<file path="config.mk">
export PLATFORM = ihp-sg13g2
export DESIGN_NAME = mac_result_drain
export DESIGN_NICKNAME = d
export VERILOG_FILES = /design/src/rtl/mac_result_drain.sv
export SDC_FILE = /design/constraint.sdc
export NUM_CORES = 1
export LEC_CHECK = 0
export BUFFER_PORTS_ARGS = -buffer_cell sg13g2_buf_2
export CORE_MARGIN = 35
export CORE_UTILIZATION = 35
export DETAILED_ROUTE_END_ITERATION = 10
export PLACE_DENSITY = 0.62
export RECOVER_POWER = 50
export SETUP_SLACK_MARGIN = 0.4
export SYNTH_ARGS = -nofsm -noshare
export SYNTH_HDL_FRONTEND = slang
export SYNTH_SLANG_ARGS = --single-unit
</file>
<file path="constraint.sdc">
create_clock -name clk -period 2.1 [get_ports clk]
set_input_delay 0.42 -clock clk [delete_from_list [all_inputs] [get_ports clk]]
set_output_delay 0.42 -clock clk [all_outputs]
set_load 0.1 [all_outputs]
</file>
<file path="src/rtl/mac_result_drain.sv">
// mac_result_drain: reader end of the 2x2 MAC array result interface.
// Captures one result per MAC lane into a result set, buffers complete sets
// in a DEPTH-entry FIFO and streams them out one word per lane, lane 0 first.
// Optional build macro: DRAIN_RELU_EN applies a signed ReLU to streamed words
// only (FIFO contents stay raw).
//
// Stream handshake: a word transfers on a rising edge where m_valid and
// m_ready are both high; once m_valid is high it stays high, and m_data,
// m_idx and m_last stay unchanged, until that transfer happens.
module mac_result_drain #(
    parameter int ACC_W  = 16,
    parameter int N_MACS = 4,
    parameter int DEPTH  = 4
) (
    input  logic              clk,
    input  logic              rst,
    input  logic [ACC_W-1:0]  acc_in_0,
    input  logic [ACC_W-1:0]  acc_in_1,
    input  logic [ACC_W-1:0]  acc_in_2,
    input  logic [ACC_W-1:0]  acc_in_3,
    input  logic [N_MACS-1:0] valid_in,
    output logic [N_MACS-1:0] clear_out,
    output logic              m_valid,
    input  logic              m_ready,
    output logic [ACC_W-1:0]  m_data,
    output logic [1:0]        m_idx,
    output logic              m_last,
    output logic              full,
    output logic              overflow,
    output logic              dbg_state
);

    localparam int AW = $clog2(DEPTH);
    localparam logic [AW:0] ONE_SET = {{AW{1'b0}}, 1'b1};

    typedef enum logic [0:0] {
        IDLE = 1'b0,
        SEND = 1'b1
    } state_t;

    state_t             state, state_n;
    logic [1:0]         idx, idx_n;
    logic [ACC_W-1:0]   acc_arr [N_MACS];
    logic [ACC_W-1:0]   hold [N_MACS];
    logic [ACC_W-1:0]   mem [DEPTH][N_MACS];
    logic [N_MACS-1:0]  mask;
    logic [AW:0]        wr_ptr, rd_ptr, rd_nxt, used;
    logic               empty, set_done, push, pop, more;
    logic               load;
    logic [ACC_W-1:0]   load_word;

    assign acc_arr[0] = acc_in_0;
    assign acc_arr[1] = acc_in_1;
    assign acc_arr[2] = acc_in_2;
    assign acc_arr[3] = acc_in_3;

    // Streamed word shaping; the FIFO always keeps the raw value.
    function automatic logic [ACC_W-1:0] shape(input logic [ACC_W-1:0] w);
`ifdef DRAIN_RELU_EN
        return w[ACC_W-1] ? '0 : w;
`else
        return w;
`endif
    endfunction

    // Occupancy from wrap-bit pointers; a held set may push into the slot
    // freed by a pop on the same edge.
    assign used      = wr_ptr - rd_ptr;
    assign rd_nxt    = rd_ptr + ONE_SET;
    assign empty     = (wr_ptr == rd_ptr);
    assign full      = (wr_ptr[AW] != rd_ptr[AW]) && (wr_ptr[AW-1:0] == rd_ptr[AW-1:0]);
    assign set_done  = &mask;
    assign pop       = (state == SEND) && m_ready && (idx == 2'd3);
    assign push      = set_done && (!full || pop);
    assign more      = (used > ONE_SET) || push;
    assign clear_out = {N_MACS{push}};
    assign m_valid   = (state == SEND);
    assign dbg_state = (state == SEND);

    // Lane capture: first value per lane wins until the set is pushed;
    // any re-fire before then is lost and flagged.
    always_ff @(posedge clk or negedge rst) begin
        if (!rst) begin
            mask     <= '0;
            overflow <= 1'b0;
            for (int i = 0; i < N_MACS; i++) hold[i] <= '0;
        end else begin
            if (|(valid_in & mask)) overflow <= 1'b1;
            if (push) mask <= '0;
            else      mask <= mask | valid_in;
            for (int i = 0; i < N_MACS; i++) begin
                if (valid_in[i] && !mask[i]) hold[i] <= acc_arr[i];
            end
        end
    end

    // FIFO pointers.
    always_ff @(posedge clk or negedge rst) begin
        if (!rst) begin
            wr_ptr <= '0;
            rd_ptr <= '0;
        end else begin
            if (push) wr_ptr <= wr_ptr + ONE_SET;
            if (pop)  rd_ptr <= rd_nxt;
        end
    end

    // FIFO storage; contents are meaningless while the pointers say empty.
    always_ff @(posedge clk) begin
        if (push) begin
            for (int i = 0; i < N_MACS; i++) mem[wr_ptr[AW-1:0]][i] <= hold[i];
        end
    end

    // Output FSM next state and word selection. When the next set is being
    // pushed on the same edge as the pop, its lane 0 comes straight from hold.
    always_comb begin
        state_n   = state;
        idx_n     = idx;
        load      = 1'b0;
        load_word = '0;
        case (state)
            IDLE: begin
                if (!empty) begin
                    state_n   = SEND;
                    idx_n     = 2'd0;
                    load      = 1'b1;
                    load_word = mem[rd_ptr[AW-1:0]][0];
                end
            end
            SEND: begin
                if (m_ready) begin
                    if (idx != 2'd3) begin
                        idx_n     = idx + 2'd1;
                        load      = 1'b1;
                        load_word = mem[rd_ptr[AW-1:0]][idx_n];
                    end else if (more) begin
                        idx_n     = 2'd0;
                        load      = 1'b1;
                        load_word = (used > ONE_SET) ? mem[rd_nxt[AW-1:0]][0] : hold[0];
                    end else begin
                        state_n = IDLE;
                        idx_n   = 2'd0;
                    end
                end
            end
            default: state_n = IDLE;
        endcase
    end

    // FSM state and registered stream word.
    always_ff @(posedge clk or negedge rst) begin
        if (!rst) begin
            state  <= IDLE;
            idx    <= 2'd0;
            m_data <= '0;
            m_idx  <= 2'd0;
            m_last <= 1'b0;
        end else begin
            state <= state_n;
            idx   <= idx_n;
            if (load) begin
                m_data <= shape(load_word);
                m_idx  <= idx_n;
                m_last <= (idx_n == 2'd3);
            end
        end
    end

endmodule

</file>
==> results of run 1 <==
## synthesized netlist by cell type, types with 11 or more instances
library cell    n  share of area, %
mux2_1        305                19
a221oi_1       16              0.78
mux4_1         80                10
dfrbpq_1      353                58
a22oi_1        34               1.2
o21ai_1        49               1.5
nor2b_1        25              0.76
nor2_1         13              0.32
buf_2          16              0.49
buf_1          39              0.95
buf_8          11              0.87
buf_16         18               2.7
a21o_1         21              0.89
nand2_1        20              0.49
inv_1          35              0.64
## layout make-up
cell class,count,area [um2],share of cell area [%]
tie,256,1860,5.30
sequential,353,17300,49.3
clock inverter,1,5.44,0.0155
multi-input combinational,595,10700,30.7
clock buffer,58,2630,7.50
timing repair buffer,259,2300,6.56
inverter,37,218,0.621
## cell families (layout without fill, tap and decap cells)
| family | after synthesis | count (layout) | synth area share, % |
|---|---|---|---|
| and+or+nand+nor | 78 | 78 | 2.29 |
| buffers and inverters | 129 | 355 | 6.15 |
| AOI/OAI and AO/OA | 122 | 122 | 4.45 |
| xor gates and xnor gates | 10 | 10 | 0.486 |
| DFF | 353 | 353 | 57.9 |
| other | 1 | 256 | 0.0243 |
| muxes | 385 | 385 | 28.7 |
## worst paths after layout
path / cells after the start / slack (ns) / end / from
worst max-delay path: 10 / 0.29 / mem[1][13]$_DFFE_PP_ / wr_ptr[0]$_DFFE_PN0P_
worst min-delay path: 1 / 0.30 / overflow$_DFFE_PN0P_ / overflow$_DFFE_PN0P_
worst max register to register: 10 / 0.29 / mem[1][13]$_DFFE_PP_ / wr_ptr[0]$_DFFE_PN0P_
worst min register to register: 1 / 0.30 / overflow$_DFFE_PN0P_ / overflow$_DFFE_PN0P_
max in group asynchronous: 4 / 0.83 / hold[16]$_DFFE_PN0P_ / rst
min in group asynchronous: 2 / 0.74 / m_data[6]$_DFFE_PN0P_ / rst
## through the flow
| stage | cells | util [%] | setup WS (ns) | hold slack [ns] | total power [mW] |
|---|---|---|---|---|---|
| global placement | 1486 | 38.5 | 0.209 | 0.295 | 24.3 |
| detailed placement | 1486 | 38.5 | 0.184 | 0.296 | 24.5 |
| floorplan | 1333 | - | 0.363 | 0.286 | 22.1 |
| CTS | 1551 | 41.8 | 0.379 | 0.245 | 30.7 |
| global route | 1559 | 41.8 | 0.208 | 0.262 | 31.8 |
| finish | 1559 | 41.8 | 0.290 | 0.304 | 30.6 |
## power groups by stage
stage / clock [mW] / sequential (mW) / combinational [mW]
after global routing: 6.32 / 15.6 / 9.96
final: 6.03 / 15.2 / 9.30
after detailed placement: 0 / 15.4 / 9.14
after CTS: 6.09 / 15.3 / 9.30
after floorplan: 0 / 15.2 / 6.93
after global placement: 0 / 15.3 / 9.05
## registers in the layout (all words and copies together), names as in the netlist, 2 cells and up
register	cells
mask	4
rd_ptr	3
hold	64
m_data	16
idx	2
wr_ptr	3
m_idx	2
mem	256
## metal layers
| metal | GRT usage (%) | up-vias |
|---|---|---|
| Metal4 | 0 | 2 |
| Metal1 | - | 5043 |
| Metal2 | 11.1 | 4352 |
| Metal5 | 0 | - |
| Metal3 | 10.8 | 56 |
## worst max-delay path, cell delays in order, from the launching register on
cell and delay (ns):
dfrbpq_1 0.28, xnor2_1 0.14, and2_1 0.12, and2_1 0.12
a21o_1 0.22, inv_8 0.07, nand3_1 0.07, buf_1 0.15
buf_4 0.16, buf_1 0.16, mux2_1 0.19
## repair_timing
action | 4_1_cts | 5_1_grt
setup buffers | 6 | 8
setup endpoints to repair | 239 | 136
gates resized for setup | 25 | 14
endpoints found under the hold margin | 0 | 0
pin swaps | 3 | 6
==> flow_summary.yaml, run 1 <==
drt:
  wire_per_inst_um: 36.0
  wl_metal3_mm: 30.0
  routed.top_layer: "Metal5"
  num_vias: 9453
  drtIter0Drc: 294
  drtAntennaViolNets: 0
  drc: 0
  first_pass_iters: 4
  via_per_inst: 6.06
  wl_metal4_um: 317
  routed_wl_mm: 56.2
  wl_metal2_mm: 25.8
pwr:
  power_switching_mw: 7.99
  power_frac_seq_pct: 49.8
  ir_drop_v: 0.0103
  internal_power_mw: 22.6
  power_leakage_nw: 3300
  powerDensity_nw_per_um2: 872
  clockPowerShare_pct: 19.7
  swShare_pct: 26.2
  combPwrFrac_pct: 30.4
hold_path:
  worstHoldPathType: "reg2reg"
run_status:
  status: "completed"
logic_synthesis:
  ys_types: 29
  yosysWarnings: 1
  synth_ff_type: "dfrbpq_1"
  synth-seq-area-share_pct: 57.9
  synth_cells: 1078
  syn-cell-area_um2: 29900
  synth_area_per_cell_um2: 27.7
  ys_seq_elements: 353
sta:
  fmax_ghz: 0.552
  period_needed_ns: 1.81
  fin_tns_setup_ns: 0
  drv_fanout: 0
  skew_ns: 0.00768
  maxSlewViolCount: 0
  setup_viol: 0
  relSlewSlack_pct: 82.2
  rsz0062_at_grt: "true"
  hold_viol_final: 0
  worstMarginPinSlew_ns: 0.447
  post-route-period-util_pct: 86.2
global_routing:
  grt_overflow_total: 0
  grt_pass1_wl_mm: 82.9
  antenna_found_initial: 0
  grt_usage_pct: 5.47
  grt_max_degree: 9
  grt_pass1_vias: 10700
floorplan:
  fp.dieArea_um2: 131000
  die_y_um: 362
  io_pins: 98
  tap_cells: 0
  rows: 76
  die_x_um: 362
  start_util_pct: 35.6
  core_um2: 83800
setup_path:
  worstSetupStartpointType: "flip-flop"
  cp_data_required_time_ns: 2.26
  worstSetupPathType: "reg2reg"
  worstPathArrival_ns: 1.97
  critPathCaptureType: "flip-flop"
  path_max_fanout: 8
clocking:
  cts_hold_buf: 0
  cts_tree: "built"
  path_clk_slew_ns: 0.03
  clock_latency_ns: 0.27
  cts_root_buf: "buf_16"
  cts_sinks: 353
  clock_tree.buffer_depth: 3
  cts-buffers-inserted: 54
  cts-htree-levels: 3
placed_design:
  io_buffers: 97
  hpwlAfterDp_mm: 44.1
  place.gp.congestion: 0.513
  place_area_um2: 32200
final_layout:
  final_cell_mix: "dfrbpq_1, mux2_1, tiehi"
  post-route-cell-area_um2: 35100
  final_nets: 1627
  syn2layout_area_growth_pct: 17.3
  diodes: 0
  fillers: 4826
  drive_above_1_share_pct: 12.6
  final_common_cell: "dfrbpq_1"
run:
  drv_cap: 0
Power figures use the tool's default switching activity.
==> run 2, diff against run 1 <==
ABC_AREA = 1   (was unset)
SKIP_CTS_REPAIR_TIMING = 1   (was unset)
==> run 2 against run 1 <==
Net effect: non-clock buffer count up 78; combinational power down 7.3%; routed wire length up 13%; count of clock-buffer cells in the layout unchanged; clock power about the same; utilization up 0.32 points; clock skew down 0.0023 ns; cell count up 45%; setup slack better by 0.064 ns.
==> flow_summary.yaml, run 2 <==
run_status:
  status: "completed"
setup_path:
  cpMaxStageDelayCell: "dfrbpq_1"
  crit_buf_inv: 4
  worstPathArrival_ns: 1.33
  cp_top_family: "simple AND/OR/NAND/NOR gates"
  max_stage_delay_ns: 0.25
  worstSetupStartpointType: "flip-flop"
  critPathCaptureType: "output port"
  cp_data_required_time_ns: 1.68
  path_max_fanout: 8
  worstSetupPathType: "reg2out"
  critical_path.cell_chain: "nand2_1 -> inv_4 -> nand2_1 -> nand3_1 -> nand2_2 -> inv_4 -> buf_8 -> buf_8"
final_layout:
  diodes: 0
  syn2layout_area_growth_pct: 18.3
  final_nets: 2328
  layout.cells.non_filler: 2260
  post-route-cell-area_um2: 35300
  drive_above_1_share_pct: 9.07
  fillers: 5138
  final_common_cell: "nand2_1"
  largest_register_ffs: 256
  final_util_pct: 42.1
  final_cell_mix: "nand2_1, dfrbpq_1, o21ai_1"
logic_synthesis:
  netlist_top_cells_count: "nand2_1, dfrbpq_1, o21ai_1"
  synth_area_per_cell_um2: 17.1
  synth_area_leader_cell: "dfrbpq_1"
  post-synth-top-count-cell: "nand2_1"
  synth_top_area_share_pct: 57.9
  syn-cell-area_um2: 29900
  ys_seq_elements: 353
  synth-seq-area-share_pct: 57.9
  synth_area_leaders: "dfrbpq_1, nand2_1, o21ai_1, buf_8, a22oi_1"
  synth_ff_type: "dfrbpq_1"
  ys_types: 26
  yosysWarnings: 1
  synth_cells: 1744
clocking:
  cts-buffers-inserted: 54
  cts-htree-levels: 3
  clock_tree.buffer_depth: 3
  cts_root_buf: "buf_16"
  cts_sinks: 353
  cts_tree: "built"
  path_clk_slew_ns: 0.02
  clock_latency_ns: 0.28
drt:
  wire_per_inst_um: 28.2
  drtAntennaViolNets: 0
  via_per_inst: 5.87
  routed_wl_mm: 63.7
  drtIter0Drc: 709
  num_vias: 13300
  wl_metal4_mm: 1.48
  first_pass_iters: 6
  drc: 0
  wl_metal3_mm: 31.7
  wl_metal2_mm: 30.5
global_routing:
  grt_max_degree: 9
  grt_usage_pct: 6.18
  grt_pass1_vias: 13600
  grt_pass1_wl_mm: 96.0
  antenna_found_initial: 0
  grt_overflow_total: 0
floorplan:
  die_x_um: 362
  start_util_pct: 35.6
  io_pins: 98
  rows: 76
  die_y_um: 362
  core_um2: 83800
  tap_cells: 0
  fp.dieArea_um2: 131000
run:
  drv_cap: 0
sta:
  drv_fanout: 0
  skew_ns: 0.00542
  maxSlewViolCount: 0
  fin_tns_setup_ns: 0
  relSlewSlack_pct: 80.0
  hold_viol_final: 0
  worstMarginPinSlew_ns: 0.502
  post-route-period-util_pct: 83.1
  period_needed_ns: 1.75
  fmax_ghz: 0.573
  postLayoutSetupSlackWorst_ns: 0.354
  rsz0062_at_grt: "true"
  hold_slack_ns: 0.286
  setup_viol: 0
pwr:
  finalPower_mw: 29.2
  powerDensity_nw_per_um2: 828
  ir_drop_v: 0.0242
  power_leakage_nw: 3230
placed_design:
  hpwlAfterDp_mm: 50.1
  placedCellCount: 2190
  io_buffers: 97
  pre_cts_slack_ns: 0.143
  place.gp.congestion: 0.517
  place_area_um2: 32500
hold_path:
  worstHoldPathType: "reg2reg"
## run 2: cell types whose count changed in the layout (fill, tap and decap cells not counted), sizes merged, moves of 87 or more
cell   before  now
a21oi       2  125
mux2      305    0
nand2      20  420
nand3       6  104
nor2       13  100
o21ai      49  260
## run 2: power by group
part	internal [mW]	switching [mW]
clock network	4.01	2.00
logic	2.79	5.82
registers	13.5	1.13
## run 2: cell families (layout without fill, tap and decap cells)
group	count (synthesis)	count (layout)	synth area share, %
simple gates	641	641	16.5
compound gates	522	522	16.8
buf+inv	222	483	8.54
xor+xnor	5	5	0.243
flops	353	353	57.9
other cells	1	256	0.0243
## run 2: final timing paths
path                                        from  slack, ns              endpoint  depth (start not counted)
min                         mem[0][27]$_DFFE_PP_       0.29  mem[0][27]$_DFFE_PP_                          2
max reg2reg                rd_ptr[0]$_DFFE_PN0P_       0.38  mem[3][35]$_DFFE_PP_                         13
min in group asynchronous                    rst       0.49  overflow$_DFFE_PN0P_                          1
min reg2reg                 mem[0][27]$_DFFE_PP_       0.29  mem[0][27]$_DFFE_PP_                          2
max in group asynchronous                    rst       0.97   hold[8]$_DFFE_PN0P_                          4
max                             idx[1]$_DFF_PN0_       0.35          clear_out[0]                          8
## run 2: worst reg2reg max path, stage by stage, from the launching register on
cell	delay, ns
dfrbpq_1	0.24
inv_1	0.08
nand2_1	0.05
nand2_1	0.09
nor2_1	0.12
nand3_1	0.12
nand2_2	0.07
inv_4	0.05
nand3_1	0.05
buf_1	0.24
buf_8	0.16
buf_1	0.17
nand2_1	0.09
o21ai_1	0.05
## run 2: layout make-up
cell class	instances	area, um2	share of cell area, %
multi-input cells	1168	10000	28.4
repair buffers	337	2990	8.47
inverters	87	499	1.41
flip-flops and latches	353	17300	49.0
clock buffers	58	2630	7.45
tie cells	256	1860	5.26
clock inverters	1	5.44	0.0154
## run 2: routing by layer
metal | part of all wire, % | track usage, % | vias up
Metal1 | - | - | 6960
Metal2 | 48 | 13.4 | 6079
Metal3 | 50 | 11.3 | 231
Metal4 | 2.3 | 0.139 | 0
Metal5 | 0 | 0 | -
==> run 3, diff against run 2 <==
PLACE_DENSITY = 0.64   (was 0.62)
clock period = 1.6 ns   (was 2.1 ns; I/O delays follow)
==> run 3 against run 2 <==
Net effect: sequential cell count stayed put; die area unchanged; register-to-register slack worse by 0.26 ns; sequential power up 32%; count of clock-buffer cells in the layout unchanged; utilization is 4.4 points higher; combinational power is 61% higher; highest routed layer is now Metal5.
==> flow_summary.yaml, run 3 (synthesized netlist as in run 2, its figures left out) <==
setup_path:
  path_max_fanout: 5
  r2r_slack_ns: 0.12
  critical_path.cell_chain: "inv_1 -> nand2_2 -> nand2_2 -> nor2_2 -> nand3_1 -> nand2_1 -> inv_4 -> buf_16 -> buf_16"
  r2r-end: "mem[2][10]$_DFFE_PP_"
  r2r_cells: 15
  cpMaxStageDelayCell: "dfrbpq_2"
  cp_data_required_time_ns: 1.28
  max_stage_delay_ns: 0.22
  crit_buf_inv: 4
  r2r_start: "wr_ptr[0]$_DFFE_PN0P_"
  critPathCaptureType: "output port"
  cp_top_family: "simple AND/OR/NAND/NOR gates"
  worstSetupPathType: "reg2out"
  crit_path_start: "wr_ptr[0]$_DFFE_PN0P_"
  worstSetupStartpointType: "flip-flop"
  worstPathArrival_ns: 1.18
final_layout:
  drive_above_1_share_pct: 17.0
  layout.cells.non_filler: 2326
  syn2layout_area_growth_pct: 30.7
  final_nets: 2394
  post-route-cell-area_um2: 39000
  largest_register_ffs: 256
  diodes: 0
  fillers: 4845
  final_common_cell: "dfrbpq_1"
  final_util_pct: 46.5
  final_cell_mix: "dfrbpq_1, nand2_1, o21ai_1"
sta:
  skew_ns: 0.00789
  period_needed_ns: 1.50
  worstMarginPinSlew_ns: 0.452
  postLayoutSetupSlackWorst_ns: 0.104
  setup_viol: 0
  drv_fanout: 0
  fmax_ghz: 0.668
  rsz0062_at_grt: "true"
  hold_slack_ns: 0.224
  relSlewSlack_pct: 82.0
  fin_tns_setup_ns: 0
  maxSlewViolCount: 0
  hold_viol_final: 0
  post-route-period-util_pct: 93.5
placed_design:
  io_buffers: 97
  place.gp.congestion: 0.512
  hpwlAfterDp_mm: 49.7
  pre_cts_slack_ns: 0.0632
  placedCellCount: 2202
  place_area_um2: 32900
clocking:
  cts_root_buf: "buf_16"
  cts-htree-levels: 3
  cts_tree: "built"
  clock_latency_ns: 0.27
  cts-buffers-inserted: 54
  clock_tree.buffer_depth: 3
  path_clk_slew_ns: 0.02
  cts_sinks: 353
drt:
  drtIter0Drc: 624
  routed_wl_mm: 65.0
  drc: 0
  wl_metal3_mm: 30.2
  wl_metal2_mm: 33.0
  first_pass_iters: 5
  drtAntennaViolNets: 0
  num_vias: 13500
  wl_metal4_mm: 1.76
  wire_per_inst_um: 27.9
  via_per_inst: 5.82
  routed.top_layer: "Metal5"
pwr:
  powerDensity_nw_per_um2: 1050
  ir_drop_v: 0.0416
  finalPower_mw: 41.1
  power_leakage_nw: 3100
hold_path:
  worstHoldPathType: "in2reg"
  worst_hold_startpoint: "acc_in_3[13]"
  hold_path_end: "hold[13]$_DFFE_PN0P_"
  min_path_cells: 3
global_routing:
  grt_pass1_vias: 13600
  grt_max_degree: 9
  grt_usage_pct: 6.04
  antenna_found_initial: 0
  grt_pass1_wl_mm: 94.9
  grt_overflow_total: 0
floorplan:
  die_y_um: 362
  tap_cells: 0
  core_um2: 83800
  fp.dieArea_um2: 131000
  die_x_um: 362
  io_pins: 98
  start_util_pct: 35.6
  rows: 76
run_status:
  status: "completed"
run:
  drv_cap: 0
==> run 3: routing by layer <==
layer,global-route usage (%),up-vias
Metal4,0.0316,4
Metal5,0,-
Metal1,-,7088
Metal3,10.6,239
Metal2,13.7,6206
==> run 3: worst reg2reg max path: cells and delay by family (launching register included) <==
kind / cells / stage delay [ns]
flip-flops: 1 / 0.22
buffers and inverters: 7 / 0.62
AND/OR/NAND/NOR: 7 / 0.49
AO/OA/AOI/OAI: 1 / 0.04
==> run 3: cell type report <==
class / count / area, um2 / area share, %
Sequential cell: 353 / 17300 / 44.4
Multi-Input combinational cell: 1168 / 10400 / 26.5
Timing Repair Buffer: 403 / 6360 / 16.3
Clock buffer: 58 / 2630 / 6.74
Tie cell: 256 / 1860 / 4.76
Inverter: 87 / 506 / 1.30
Clock inverter: 1 / 5.44 / 0.0139
==> run 3: report_power, final <==
part	internal, mW	total (mW)	switching [mW]
clock	5.27	7.92	2.65
combinational	5.78	13.9	8.13
sequential	17.7	19.3	1.58
total	28.8	41.1	12.4
==> run 3: worst max path at each step <==
stage                                      end  slack, ns  cells after the start
after floorplan           mem[1][10]$_DFFE_PP_       0.28                     11
after global placement    m_idx[1]$_DFFE_PN0P_       0.05                     10
after detailed placement  mem[1][40]$_DFFE_PP_       0.06                     13
after CTS                         clear_out[3]      -0.11                      9
after global routing              clear_out[1]      -0.02                      9
final                             clear_out[0]       0.10                      9
